<file path="src/rtl/fpga_cfg_loader.sv">
// fpga_cfg_loader: serialises a word-wide bitstream LSB-first into the CLB chain, then the connection chain.
// Define CFG_CRC_EN to add a trailing CRC-16-CCITT word that is checked against the shifted bits.
module fpga_cfg_loader #(
    parameter int WORD_W         = 32,
    parameter int CLB_CHAIN_LEN  = 1024,
    parameter int CONN_CHAIN_LEN = 4096,
    parameter int CNT_W          = 16
) (
    input  logic              scan_clk,
    input  logic              rst_n,
    input  logic              start,
    input  logic [WORD_W-1:0] cfg_data,
    input  logic              cfg_valid,
    output logic              cfg_ready,
    output logic              clb_scan_en,
    output logic              clb_scan_in,
    output logic              conn_scan_en,
    output logic              conn_scan_in,
    output logic              busy,
    output logic              done,
    output logic              err
);
    localparam int REM_W = $clog2(WORD_W + 1);

    typedef enum logic [2:0] {
        S_IDLE,
        S_CLB,
        S_CONN,
        S_CRC,
        S_DONE
    } state_t;

    state_t            state_q, state_d;
    logic [WORD_W-1:0] sr_q, sr_d;
    logic [REM_W-1:0]  rem_q, rem_d;
    logic [CNT_W-1:0]  left_q, left_d;
    logic              ready_q, ready_d;
    logic              clb_en_q, clb_en_d;
    logic              clb_in_q, clb_in_d;
    logic              conn_en_q, conn_en_d;
    logic              conn_in_q, conn_in_d;
    logic              busy_q, busy_d;
    logic              done_q, done_d;
    logic              accept;
    logic              bit_vld;
    logic              bit_val;
    logic [CNT_W-1:0]  take;
`ifdef CFG_CRC_EN
    logic [15:0]       crc_q, crc_d;
    logic              err_q, err_d;
`endif

    assign accept = cfg_valid & ready_q;

    // rem_q counts bits still waiting in sr_q; left_q counts bits the current chain still needs.
    // Bits of a word beyond left_q are never counted into rem_q, which is how they get discarded.
    always_comb begin
        state_d = state_q;
        sr_d    = sr_q;
        rem_d   = rem_q;
        left_d  = left_q;
        busy_d  = busy_q;
        done_d  = done_q;
        bit_vld = 1'b0;
        bit_val = 1'b0;
        take    = (left_q >= CNT_W'(WORD_W)) ? CNT_W'(WORD_W) : left_q;
`ifdef CFG_CRC_EN
        crc_d   = crc_q;
        err_d   = err_q;
`endif
        case (state_q)
            S_IDLE: begin
                if (start) begin
                    state_d = S_CLB;
                    busy_d  = 1'b1;
                    done_d  = 1'b0;
                    sr_d    = '0;
                    rem_d   = '0;
                    left_d  = CNT_W'(CLB_CHAIN_LEN);
`ifdef CFG_CRC_EN
                    crc_d   = 16'hFFFF;
                    err_d   = 1'b0;
`endif
                end
            end
            S_CLB, S_CONN: begin
                if (accept) begin
                    bit_vld = 1'b1;
                    bit_val = cfg_data[0];
                    sr_d    = cfg_data >> 1;
                    rem_d   = REM_W'(take - CNT_W'(1));
                    left_d  = left_q - CNT_W'(1);
                end else if (rem_q != '0) begin
                    bit_vld = 1'b1;
                    bit_val = sr_q[0];
                    sr_d    = sr_q >> 1;
                    rem_d   = rem_q - REM_W'(1);
                    left_d  = left_q - CNT_W'(1);
                end else if (left_q == '0) begin
                    sr_d = '0;
                    if (state_q == S_CLB) begin
                        state_d = S_CONN;
                        left_d  = CNT_W'(CONN_CHAIN_LEN);
                    end else begin
`ifdef CFG_CRC_EN
                        state_d = S_CRC;
`else
                        state_d = S_DONE;
                        busy_d  = 1'b0;
                        done_d  = 1'b1;
`endif
                    end
                end
            end
`ifdef CFG_CRC_EN
            S_CRC: begin
                if (accept) begin
                    state_d = S_DONE;
                    busy_d  = 1'b0;
                    done_d  = 1'b1;
                    err_d   = (cfg_data[15:0] != crc_q);
                end
            end
`endif
            S_DONE:  state_d = S_IDLE;
            default: state_d = S_IDLE;
        endcase
`ifdef CFG_CRC_EN
        if (bit_vld) begin
            crc_d = {crc_q[14:0], 1'b0} ^ ((crc_q[15] ^ bit_val) ? 16'h1021 : 16'h0000);
        end
`endif
        clb_en_d  = bit_vld && (state_q == S_CLB);
        clb_in_d  = clb_en_d && bit_val;
        conn_en_d = bit_vld && (state_q == S_CONN);
        conn_in_d = conn_en_d && bit_val;
        ready_d   = ((state_d == S_CLB || state_d == S_CONN) && rem_d == '0 && left_d != '0)
                    || (state_d == S_CRC);
    end

    always_ff @(posedge scan_clk or negedge rst_n) begin
        if (!rst_n) begin
            state_q   <= S_IDLE;
            sr_q      <= '0;
            rem_q     <= '0;
            left_q    <= '0;
            ready_q   <= 1'b0;
            clb_en_q  <= 1'b0;
            clb_in_q  <= 1'b0;
            conn_en_q <= 1'b0;
            conn_in_q <= 1'b0;
            busy_q    <= 1'b0;
            done_q    <= 1'b0;
`ifdef CFG_CRC_EN
            crc_q     <= '0;
            err_q     <= 1'b0;
`endif
        end else begin
            state_q   <= state_d;
            sr_q      <= sr_d;
            rem_q     <= rem_d;
            left_q    <= left_d;
            ready_q   <= ready_d;
            clb_en_q  <= clb_en_d;
            clb_in_q  <= clb_in_d;
            conn_en_q <= conn_en_d;
            conn_in_q <= conn_in_d;
            busy_q    <= busy_d;
            done_q    <= done_d;
`ifdef CFG_CRC_EN
            crc_q     <= crc_d;
            err_q     <= err_d;
`endif
        end
    end

    assign cfg_ready    = ready_q;
    assign clb_scan_en  = clb_en_q;
    assign clb_scan_in  = clb_in_q;
    assign conn_scan_en = conn_en_q;
    assign conn_scan_in = conn_in_q;
    assign busy         = busy_q;
    assign done         = done_q;
`ifdef CFG_CRC_EN
    assign err          = err_q;
`else
    assign err          = 1'b0;
`endif

endmodule
</file>
<file path="config.mk">
export PLATFORM = asap7
export DESIGN_NAME = fpga_cfg_loader
export DESIGN_NICKNAME = d
export VERILOG_FILES = /design/src/rtl/fpga_cfg_loader.sv
export SDC_FILE = /design/constraint.sdc
export NUM_CORES = 1
export LEC_CHECK = 0
export BUFFER_PORTS_ARGS = -buffer_cell BUFx4_ASAP7_75t_R
export CORE_MARGIN = 1.2
export CORE_UTILIZATION = 60
export CORNER = WC
export DETAILED_ROUTE_END_ITERATION = 10
export PLACE_DENSITY_LB_ADDON = 0.08
export SETUP_SLACK_MARGIN = 15.0
export SYNTH_ARGS = -nofsm -noshare
export SYNTH_HDL_FRONTEND = slang
export SYNTH_SLANG_ARGS = --single-unit
</file>
<file path="constraint.sdc">
# times in ps, capacitances in fF
create_clock -name scan_clk -period 645 [get_ports scan_clk]
set_clock_uncertainty 15 [all_clocks]
set_input_delay 64.5 -clock scan_clk [delete_from_list [all_inputs] [get_ports scan_clk]]
set_output_delay 64.5 -clock scan_clk [all_outputs]
set_load 1 [all_outputs]
</file>
==> flow_summary.json, run 1 <==
{
  "place_congestion": 0.596,
  "portBuffers": 42,
  "wire_per_inst_um": 1.84,
  "grt_setup_unrepaired": "no",
  "cts_buffer_depth": 2,
  "postPlaceCellArea_um2": 60.7,
  "cts.sinks": 63,
  "grt_max_degree": 64,
  "synth_top_area_share_pct": 43.0,
  "synth.cell_area_um2": 55.6,
  "yosysTopAreaCell": "DFFASRHQNx1",
  "track_usage_pct": 8.75,
  "cts_resized": 0,
  "die_w_um": 12.0,
  "post_route_cells_drive_above_1_share_pct": 24.1,
  "final_nets": 528,
  "crit_required_ps": 694,
  "grt_pass1_vias": 3660,
  "max_freq_ghz": 1.69,
  "drt-total-wl_um": 1040,
  "r2r_setup_slack_ps": 53,
  "synth.avg_cell_area_um2": 0.130,
  "synthTopCellsByArea": "DFFASRHQNx1, BUFx2, AO32x1",
  "cts_htree_levels": 3,
  "setup-violations-final": 0,
  "fin_crit_sh_pct": 91.8,
  "place_inst": 549,
  "hp-class": "in -> async",
  "drt_iter0_markers": 90,
  "synth_cell_types": 35,
  "rr_worst_depth": 7,
  "clk_pin_slew_ps": 54,
  "ant_nets": 0,
  "total_power_mw": 0.430,
  "grt_pass1_wl_um": 1730,
  "slew_viol_final": 0,
  "finalWorstSetupSlack_ps": 52.6,
  "synth.most_common_cell": "INVx1",
  "holdWs_ps": 11.7,
  "yosysWarnings": 1,
  "hold_violations": 0,
  "final_area_um2": 62.1,
  "netlist_top_cells_count": "INVx1, DFFASRHQNx1, BUFx2",
  "timing.rr.start": "rem_q[0]",
  "synth-main-ff-cell": "DFFASRHQNx1",
  "viasPerCell": 7.33,
  "coreArea_um2": 90.3,
  "cp-end-kind": "flop",
  "leakage_nw": 582,
  "hpwl_um": 728,
  "num_rows": 35,
  "crit_type": "reg -> reg",
  "final.min_clock_period_ps": 592,
  "slew_headroom_pct": 30.6,
  "async_flop_share_pct": 100,
  "post-cts-setup-buffer-count": 0,
  "powerDensity_nw_per_um2": 6920,
  "n_antenna_cell": 0,
  "path_max_fanout": 12,
  "worst_pin_slew_ps": 222,
  "initial_core_util_pct": 61.6,
  "vdd_drop_max_mv": 2.19,
  "reg2reg_to": "cfg_ready",
  "overflow": 0,
  "syn_inst": 427,
  "ys_ff_latch": 63,
  "cp-start-kind": "flop",
  "die-area_um2": 145,
  "first_pass_iters": 4,
  "ioPinCount": 44,
  "dpl_worst_slack_ps": 68.7,
  "cts_tree": "done",
  "areaGrowthSynthToFinish_pct": 11.6,
  "num_vias": 4154,
  "cts_buffers": 9,
  "drv_cap": 0,
  "final_cells": 567,
  "arrival_ps": 642,
  "fp.dieH_um": 12.0,
  "outcome": "finished, final reports clean",
  "postLayoutCoreUtil_pct": 68.7,
  "drcViolationCount": 0,
  "seq_area_frac_synth_pct": 43.0,
  "fin_setup_tns_ps": 0,
  "cts_root_buffer": "BUFx2",
  "clk_latency_ps": 96
}
[metal layers]
layer	wire length [um]	global-route usage [%]	up-vias	part of all wire [%]
M1	-	-	1526	-
M2	379	21.5	2240	36
M3	505	16.6	349	48
M4	115	1.76	39	11
M5	43	3.12	0	4.1
M6	0	0	0	0
M7	0	0	-	0
[cell type report]
| class | count | area [um^2] |
|---|---|---|
| fill | 518 | 28.3 |
| multi-input combinational | 233 | 24.0 |
| sequential | 63 | 23.9 |
| timing repair buffer | 53 | 5.09 |
| inverter | 68 | 3.00 |
| tie | 64 | 2.80 |
| tap | 70 | 2.04 |
| clock buffer | 11 | 0.802 |
| clock inverter | 5 | 0.408 |
[cells in the final DEF, fill, tap and decap left out, types with 2 or more instances in the layout]
cell type    Yosys  final
BUFx4            0     42
AOI21x1          7      7
INVx2            1      2
NAND2x1          8      8
AND2x2          16     16
AO21x1          47     47
INVx3            0      3
AND4x2           2      2
OA211x2          7      7
AO221x1          2      2
OR5x1            2      2
AO32x1          36     36
NOR2x1           6      6
AO22x1           2      2
XNOR2x2          3      3
INVx1           67     66
OAI22x1          3      3
OA21x2           7      7
DFFASRHQNx1     63     63
OR2x2            4      4
BUFx2           58     22
AND4x1           7      7
OR3x1           36     36
AND3x1          12     12
OAI21x1          7      7
TIEHIx1          1     63
AND5x1           6      6
OR4x1            2      2
XOR2x2           6      6
[cells by family (layout without fill, tap and decap cells)]
| logic type | Yosys count | after routing | synth area share [%] |
|---|---|---|---|
| AOI/OAI and AO/OA | 121 | 121 | 23.4 |
| xor gates and xnor gates | 9 | 9 | 2.60 |
| buffers and inverters | 129 | 137 | 13.7 |
| DFF | 63 | 63 | 43.0 |
| other | 2 | 64 | 0.157 |
| and+or+nand+nor | 103 | 103 | 17.2 |
[worst max path at each step]
stage	start	to	slack [ps]
detailed placement	rem_q[0]	cfg_ready	69
finish	rem_q[0]	cfg_ready	53
floorplan	state_q[2]	cfg_ready	111
CTS	rem_q[0]	cfg_ready	61
global placement	rem_q[0]	cfg_ready	82
global route	rem_q[0]	cfg_ready	39
[power breakdown]
part / switching, mW / internal (mW) / total, mW
clock: 0.0345 / 0.0164 / 0.0508
sequential: 0.0200 / 0.128 / 0.148
combinational: 0.115 / 0.115 / 0.231
total: 0.170 / 0.259 / 0.430
[registers in the layout, indices dropped and copies added (netlist names), 3 cells and up]
signal	count
sr_q	31
left_q	16
rem_q	6
state_q	3
[what timing repair did]
action | 4_1_cts | 5_1_grt
hold buffers | 2 | 0
endpoints found under the hold margin | 27 | 0
endpoints found under the setup margin | 0 | 0
[critical path, cell delays in order, from the launching register on]
cell,delay [ps]
DFFASRHQNx1,122
AND4x2,69
OA211x2,78
NOR2x2,61
OA211x2,74
AO21x1,38
OR5x1,80
AOI21x1,22
(Power assumes the default switching activity.)
==> run 2, diff against run 1 <==
--- a/config.mk
+++ b/config.mk
@@ -10,7 +10,8 @@
 export CORE_UTILIZATION = 60
 export CORNER = WC
 export DETAILED_ROUTE_END_ITERATION = 10
-export PLACE_DENSITY_LB_ADDON = 0.08
+export MAX_ROUTING_LAYER = M5
+export PLACE_DENSITY = 0.88
 export SETUP_SLACK_MARGIN = 15.0
 export SYNTH_ARGS = -nofsm -noshare
 export SYNTH_HDL_FRONTEND = slang
==> run 2 against run 1 <==
Compared with the run above:
- global-route usage rose by 2.8 points
- combinational power barely moved
- flip-flop and latch count did not move
- routed wire length up 0.29%
- power is 2.7% higher
- design area rose by 0.54%
- final cell count is 0.18% lower
- critical path type unchanged
- highest routed layer unchanged
==> flow_summary.json, run 2 (synthesized netlist as in run 1, its figures left out) <==
{
  "outcome": "finished, final reports clean",
  "num_rows": 35,
  "crit_type": "reg -> reg",
  "drcViolationCount": 0,
  "grt_setup_unrepaired": "no",
  "place_congestion": 0.699,
  "post_route_cells_drive_above_1_share_pct": 24.0,
  "hp-class": "in -> async",
  "n_antenna_cell": 0,
  "regMostFlops": "sr_q",
  "hpwl_um": 731,
  "areaGrowthSynthToFinish_pct": 12.2,
  "cts.sinks": 63,
  "fin_crit_sh_pct": 89.7,
  "fin_setup_tns_ps": 0,
  "cts_root_buffer": "BUFx2",
  "drt_iter0_markers": 204,
  "largest_reg_flops": 31,
  "reg2reg_to": "cfg_ready",
  "wl_m4_um": 116,
  "post-cts-setup-buffer-count": 0,
  "holdWs_ps": 5.87,
  "viasPerCell": 7.40,
  "drt-total-wl_um": 1050,
  "initial_core_util_pct": 61.6,
  "cp-start-kind": "flop",
  "track_usage_pct": 11.6,
  "die-area_um2": 145,
  "wire_per_inst_um": 1.85,
  "slew_viol_final": 0,
  "ant_nets": 0,
  "rr_worst_depth": 8,
  "coreArea_um2": 90.3,
  "final_cell_mix": "INVx1, DFFASRHQNx1, TIEHIx1, AO21x1, BUFx4",
  "clk_latency_ps": 98,
  "wl_m2_um": 375,
  "powerDensity_nw_per_um2": 7080,
  "m3_length_um": 515,
  "grt_max_degree": 64,
  "num_vias": 4187,
  "path_max_fanout": 39,
  "worst_pin_slew_ps": 233,
  "cts_htree_levels": 3,
  "setup-violations-final": 0,
  "fp.dieH_um": 12.0,
  "overflow": 0,
  "grt_pass1_vias": 3730,
  "final.min_clock_period_ps": 579,
  "r2r_setup_slack_ps": 66,
  "cts_buffers": 9,
  "drv_cap": 0,
  "cts_buffer_depth": 2,
  "hold_violations": 0,
  "cts_tree": "done",
  "final_nets": 527,
  "ioPinCount": 44,
  "arrival_ps": 628,
  "crit_required_ps": 695,
  "hold_buffers": 2,
  "leakage_nw": 591,
  "first_pass_iters": 4,
  "vdd_drop_max_mv": 2.36,
  "cp-end-kind": "flop",
  "max_freq_ghz": 1.73,
  "grt_pass1_wl_um": 1750,
  "cts_resized": 0,
  "die_w_um": 12.0,
  "clk_pin_slew_ps": 56,
  "final_common_cell": "INVx1",
  "slew_headroom_pct": 27.2,
  "portBuffers": 42,
  "timing.rr.start": "rem_q[0]",
  "reg.largest.list": "sr_q x31, left_q x16, rem_q x6"
}
## run 2: cell count changes in the layout (fill, tap and decap cells not counted)
cell    previous run  this run
BUFx8              0         1
INVx4              1         2
BUFx2             22        18
BUFx10             0         2
INVx3              3         0
BUFx3              0         2
## run 2: layout make-up
cell class                 instances  area [um^2]
timing repair buffer              52         5.04
clock buffer                      13         1.31
sequential                        63         23.9
tie                               64         2.80
multi-input combinational        233         24.0
fill                             459         27.9
tap                               70         2.04
inverter                          68         3.00
clock inverter                     3        0.277
## run 2: worst max-delay path by stage
stage | from | to | slack (ps) | cells past startpoint
global placement | rem_q[0] | cfg_ready | 95 | 8
finish | rem_q[0] | cfg_ready | 66 | 8
floorplan | state_q[2] | cfg_ready | 111 | 9
detailed placement | rem_q[0] | cfg_ready | 83 | 8
global route | rem_q[0] | cfg_ready | 48 | 8
CTS | rem_q[0] | cfg_ready | 72 | 8
## run 2: stage by stage
| stage | power, mW | setup WS [ps] | utilization, % | area [um^2] | std cells |
|---|---|---|---|---|---|
| after detailed placement | 0.377 | 83.2 | 67.2 | 60.7 | 548 |
| final | 0.441 | 66.4 | 69.1 | 62.4 | 566 |
| after floorplan | 0.383 | 111 | - | 58.3 | 489 |
| after global placement | 0.374 | 95.5 | 67.2 | 60.7 | 548 |
| after CTS | 0.439 | 71.7 | 69.1 | 62.4 | 566 |
| after global routing | 0.457 | 47.6 | 69.1 | 62.4 | 566 |
## run 2: routing by layer
| layer | vias to the layer above | GRT usage, % | share of wire [%] |
|---|---|---|---|
| M7 | - | - | 0 |
| M6 | 0 | - | 0 |
| M5 | 0 | 3.07 | 3.8 |
| M4 | 40 | 2.08 | 11 |
| M3 | 330 | 17.3 | 49 |
| M2 | 2293 | 21.0 | 36 |
| M1 | 1524 | - | - |
## run 2: worst max-delay path, stage by stage, from the launching register on
cell and delay (ps):
DFFASRHQNx1 129, AND4x2 53, OA211x2 87, NOR2x2 27, BUFx3 78, AOI221x1 59
AND4x1 39, AND5x1 37, AOI21x1 17
## run 2: report_power, final
group          leakage [nW]  total [mW]  switching [mW]  internal (mW)
Sequential              138       0.148          0.0199          0.128
Clock                  25.8      0.0625          0.0341         0.0284
Combinational           427       0.231           0.116          0.115
Total                   591       0.441           0.170          0.271
==> run 3, diff against run 2 <==
==> config.mk (replaced) <==
export PLATFORM = asap7
export DESIGN_NAME = fpga_cfg_loader
export DESIGN_NICKNAME = d
export VERILOG_FILES = /design/src/rtl/fpga_cfg_loader.sv
export SDC_FILE = /design/constraint.sdc
export NUM_CORES = 1
export LEC_CHECK = 0
export ABC_AREA = 1
export CORE_MARGIN = 1.2
export CORE_UTILIZATION = 64
export CORNER = WC
export DETAILED_ROUTE_END_ITERATION = 10
export DONT_BUFFER_PORTS = 1
export MAX_ROUTING_LAYER = M5
export PLACE_DENSITY = 0.87
export SETUP_SLACK_MARGIN = 2.0
export SYNTH_ARGS = -nofsm -noshare
export SYNTH_HDL_FRONTEND = slang
export SYNTH_SLANG_ARGS = --single-unit
==> run 3 against run 2 <==
Compared with the run above:
- hold slack lost 1.2 ps
- sequential share of layout area fell by 2.7 points
- final cell count up 8.8%
- largest cell class unchanged
- utilization up 7.8 points
- critical path depth rose by 1
- die area decreased by 0.83%
- setup slack got worse by 30 ps
- highest routed layer unchanged
- largest power group unchanged
==> flow_summary.json, run 3 <==
{
  "powerDensity_nw_per_um2": 7050,
  "combPwrFrac_pct": 57.2,
  "async_flop_share_pct": 100,
  "num_vias": 4112,
  "fin_setup_tns_ps": 0,
  "synth.avg_cell_area_um2": 0.133,
  "syn_inst": 441,
  "reg.largest.list": "sr_q x31, left_q x16, rem_q x6",
  "internal_power_mw": 0.262,
  "cts_root_buffer": "BUFx2",
  "clk_latency_ps": 96,
  "place_inst": 553,
  "regMostFlops": "sr_q",
  "synth_cell_types": 36,
  "yosysWarnings": 1,
  "path_max_fanout": 36,
  "fp.dieH_um": 12.0,
  "synth-main-ff-cell": "DFFASRHQNx1",
  "arrival_ps": 688,
  "portBuffers": 0,
  "cts_tree": "done",
  "pwr-share-seq_pct": 29.7,
  "slew_viol_final": 0,
  "final_cell_mix": "INVx1, DFFASRHQNx1, TIEHIx1, BUFx2, AO21x1",
  "viasPerCell": 6.68,
  "ys_ff_latch": 63,
  "cts_buffer_depth": 2,
  "critical_path.cell_chain": "INVx3 > AND2x4 > INVx4 > NAND3x2 > INVx3 > AO21x1 > BUFx2 > AO32x1 > BUFx2",
  "cp-start-kind": "flop",
  "grt_max_degree": 64,
  "seq_area_frac_synth_pct": 40.7,
  "hpwl_um": 758,
  "synth.cell_area_um2": 58.7,
  "cp_slowest_stage_delay_ps": 110,
  "crit_required_ps": 724,
  "setup-violations-final": 0,
  "cp-end-kind": "flop",
  "ioPinCount": 44,
  "leakage_nw": 637,
  "final_nets": 579,
  "fin_crit_sh_pct": 94.3,
  "die-area_um2": 143,
  "max_freq_ghz": 1.64,
  "coreArea_um2": 87.2,
  "outcome": "finished, final reports clean",
  "vdd_drop_max_mv": 2.85,
  "yosysTopAreaCell": "DFFASRHQNx1",
  "cts.sinks": 63,
  "drt-total-wl_um": 1080,
  "cts_htree_levels": 3,
  "crit_slowest_cell": "DFFASRHQNx1",
  "wire_per_inst_um": 1.76,
  "synthTopCellsByArea": "DFFASRHQNx1, AO22x1, AO21x1",
  "drt_iter0_markers": 148,
  "initial_core_util_pct": 67.3,
  "grt_setup_unrepaired": "no",
  "cts_buffers": 9,
  "ant_nets": 0,
  "n_antenna_cell": 0,
  "drcViolationCount": 0,
  "die_w_um": 12.0,
  "synth_top_area_share_pct": 40.7,
  "worst_pin_slew_ps": 194,
  "postPlaceCellArea_um2": 61.9,
  "num_rows": 34,
  "netlist_top_cells_count": "INVx1, DFFASRHQNx1, AO21x1",
  "final_area_um2": 67.1,
  "largest_reg_flops": 31,
  "post_route_cells_drive_above_1_share_pct": 20.1,
  "grt_pass1_wl_um": 1790,
  "final.min_clock_period_ps": 608,
  "drv_cap": 0,
  "first_pass_iters": 4,
  "track_usage_pct": 11.9,
  "clock_power_share_pct": 13.2,
  "slew_headroom_pct": 39.5,
  "place_congestion": 0.625,
  "final_cells": 616,
  "switching_share_pct": 44.5,
  "overflow": 0,
  "switching_power_mw": 0.211,
  "postLayoutCoreUtil_pct": 76.9,
  "crit_type": "reg -> reg",
  "grt_pass1_vias": 3887,
  "hold_violations": 0,
  "clk_pin_slew_ps": 54,
  "final_common_cell": "INVx1",
  "areaGrowthSynthToFinish_pct": 14.3,
  "hp-class": "in -> reg",
  "synth.most_common_cell": "INVx1"
}
## run 3: changes by cell type after synthesis, sizes merged, moves of 6 or more
| cell | before | now |
|---|---|---|
| BUF | 61 | 23 |
| AND4 | 9 | 0 |
| OAI21 | 7 | 24 |
| AND3 | 12 | 39 |
| AO22 | 2 | 30 |
| NAND2 | 9 | 47 |
| OA211 | 7 | 1 |
| NOR2 | 7 | 41 |
| AOI21 | 7 | 19 |
| AO32 | 36 | 1 |
| OR3 | 36 | 3 |
## run 3: area by class of cell
type	count	area (um^2)
Multi-Input combinational cell	281	29.6
Clock inverter	3	0.262
Timing Repair Buffer	52	3.99
Inverter	72	3.27
Fill cell	411	20.1
Clock buffer	13	1.34
Tap cell	68	1.98
Tie cell	64	2.80
Sequential cell	63	23.9
## run 3: kinds of logic (layout without fill, tap and decap cells)
logic type	count (synthesis)	count (layout)	share of synthesized area, %
AO/OA/AOI/OAI	124	124	23.4
flip-flops	63	63	40.7
AND/OR/NAND/NOR	151	151	25.4
XOR/XNOR	6	6	1.64
buffers and inverters	95	140	8.77
other	2	64	0.149
## run 3: worst max-delay path: cells and delay by family (launching register included)
kind                   cells  cell delay (ps)
buffers and inverters      5              222
flip-flops                 1              110
AO/OA/AOI/OAI              2              109
AND/OR/NAND/NOR            2              134
## run 3: final timing paths
path	startpoint	to	slack, ps	depth (start not counted)
min reg2reg	sr_q[22]	sr_q[22]	84	2
max	cfg_ready	sr_q[30]	37	9
max reg2reg	cfg_ready	sr_q[30]	37	9
min in group asynchronous	rst_n	busy	7	3
min	cfg_data[4]	sr_q[3]	5	3
max in group asynchronous	rst_n	sr_q[25]	536	3
## run 3: repair_timing
item / 4_1_cts / 5_1_grt
hold buffers: 37 / 10
setup buffers: 0 / 0
endpoints found under the hold margin: 100 / 10
## run 3: metrics by stage
step                      setup WS (ps)  hold WS [ps]  total power, mW
after floorplan                     132          21.3            0.388
after global placement             74.1          23.5            0.402
after detailed placement           59.1          23.0            0.405
after CTS                          48.1          1.57            0.473
after global routing               24.0         -2.27            0.493
final                              36.5          4.65            0.473
## run 3: metal layers
layer	GRT usage (%)	vias up	wire (um)
M1	-	1581	-
M5	2.72	0	36
M6	-	0	0
M4	1.85	40	100
M3	18.8	271	557
M7	-	-	0
M2	21.1	2220	387
## run 3: power groups by stage
stage / Clock, mW / Sequential (mW) / Combinational, mW
finish: 0.0624 / 0.140 / 0.271
global route: 0.0660 / 0.142 / 0.285
CTS: 0.0631 / 0.140 / 0.269
global placement: 0 / 0.142 / 0.260
floorplan: 0 / 0.138 / 0.250
detailed placement: 0 / 0.143 / 0.263
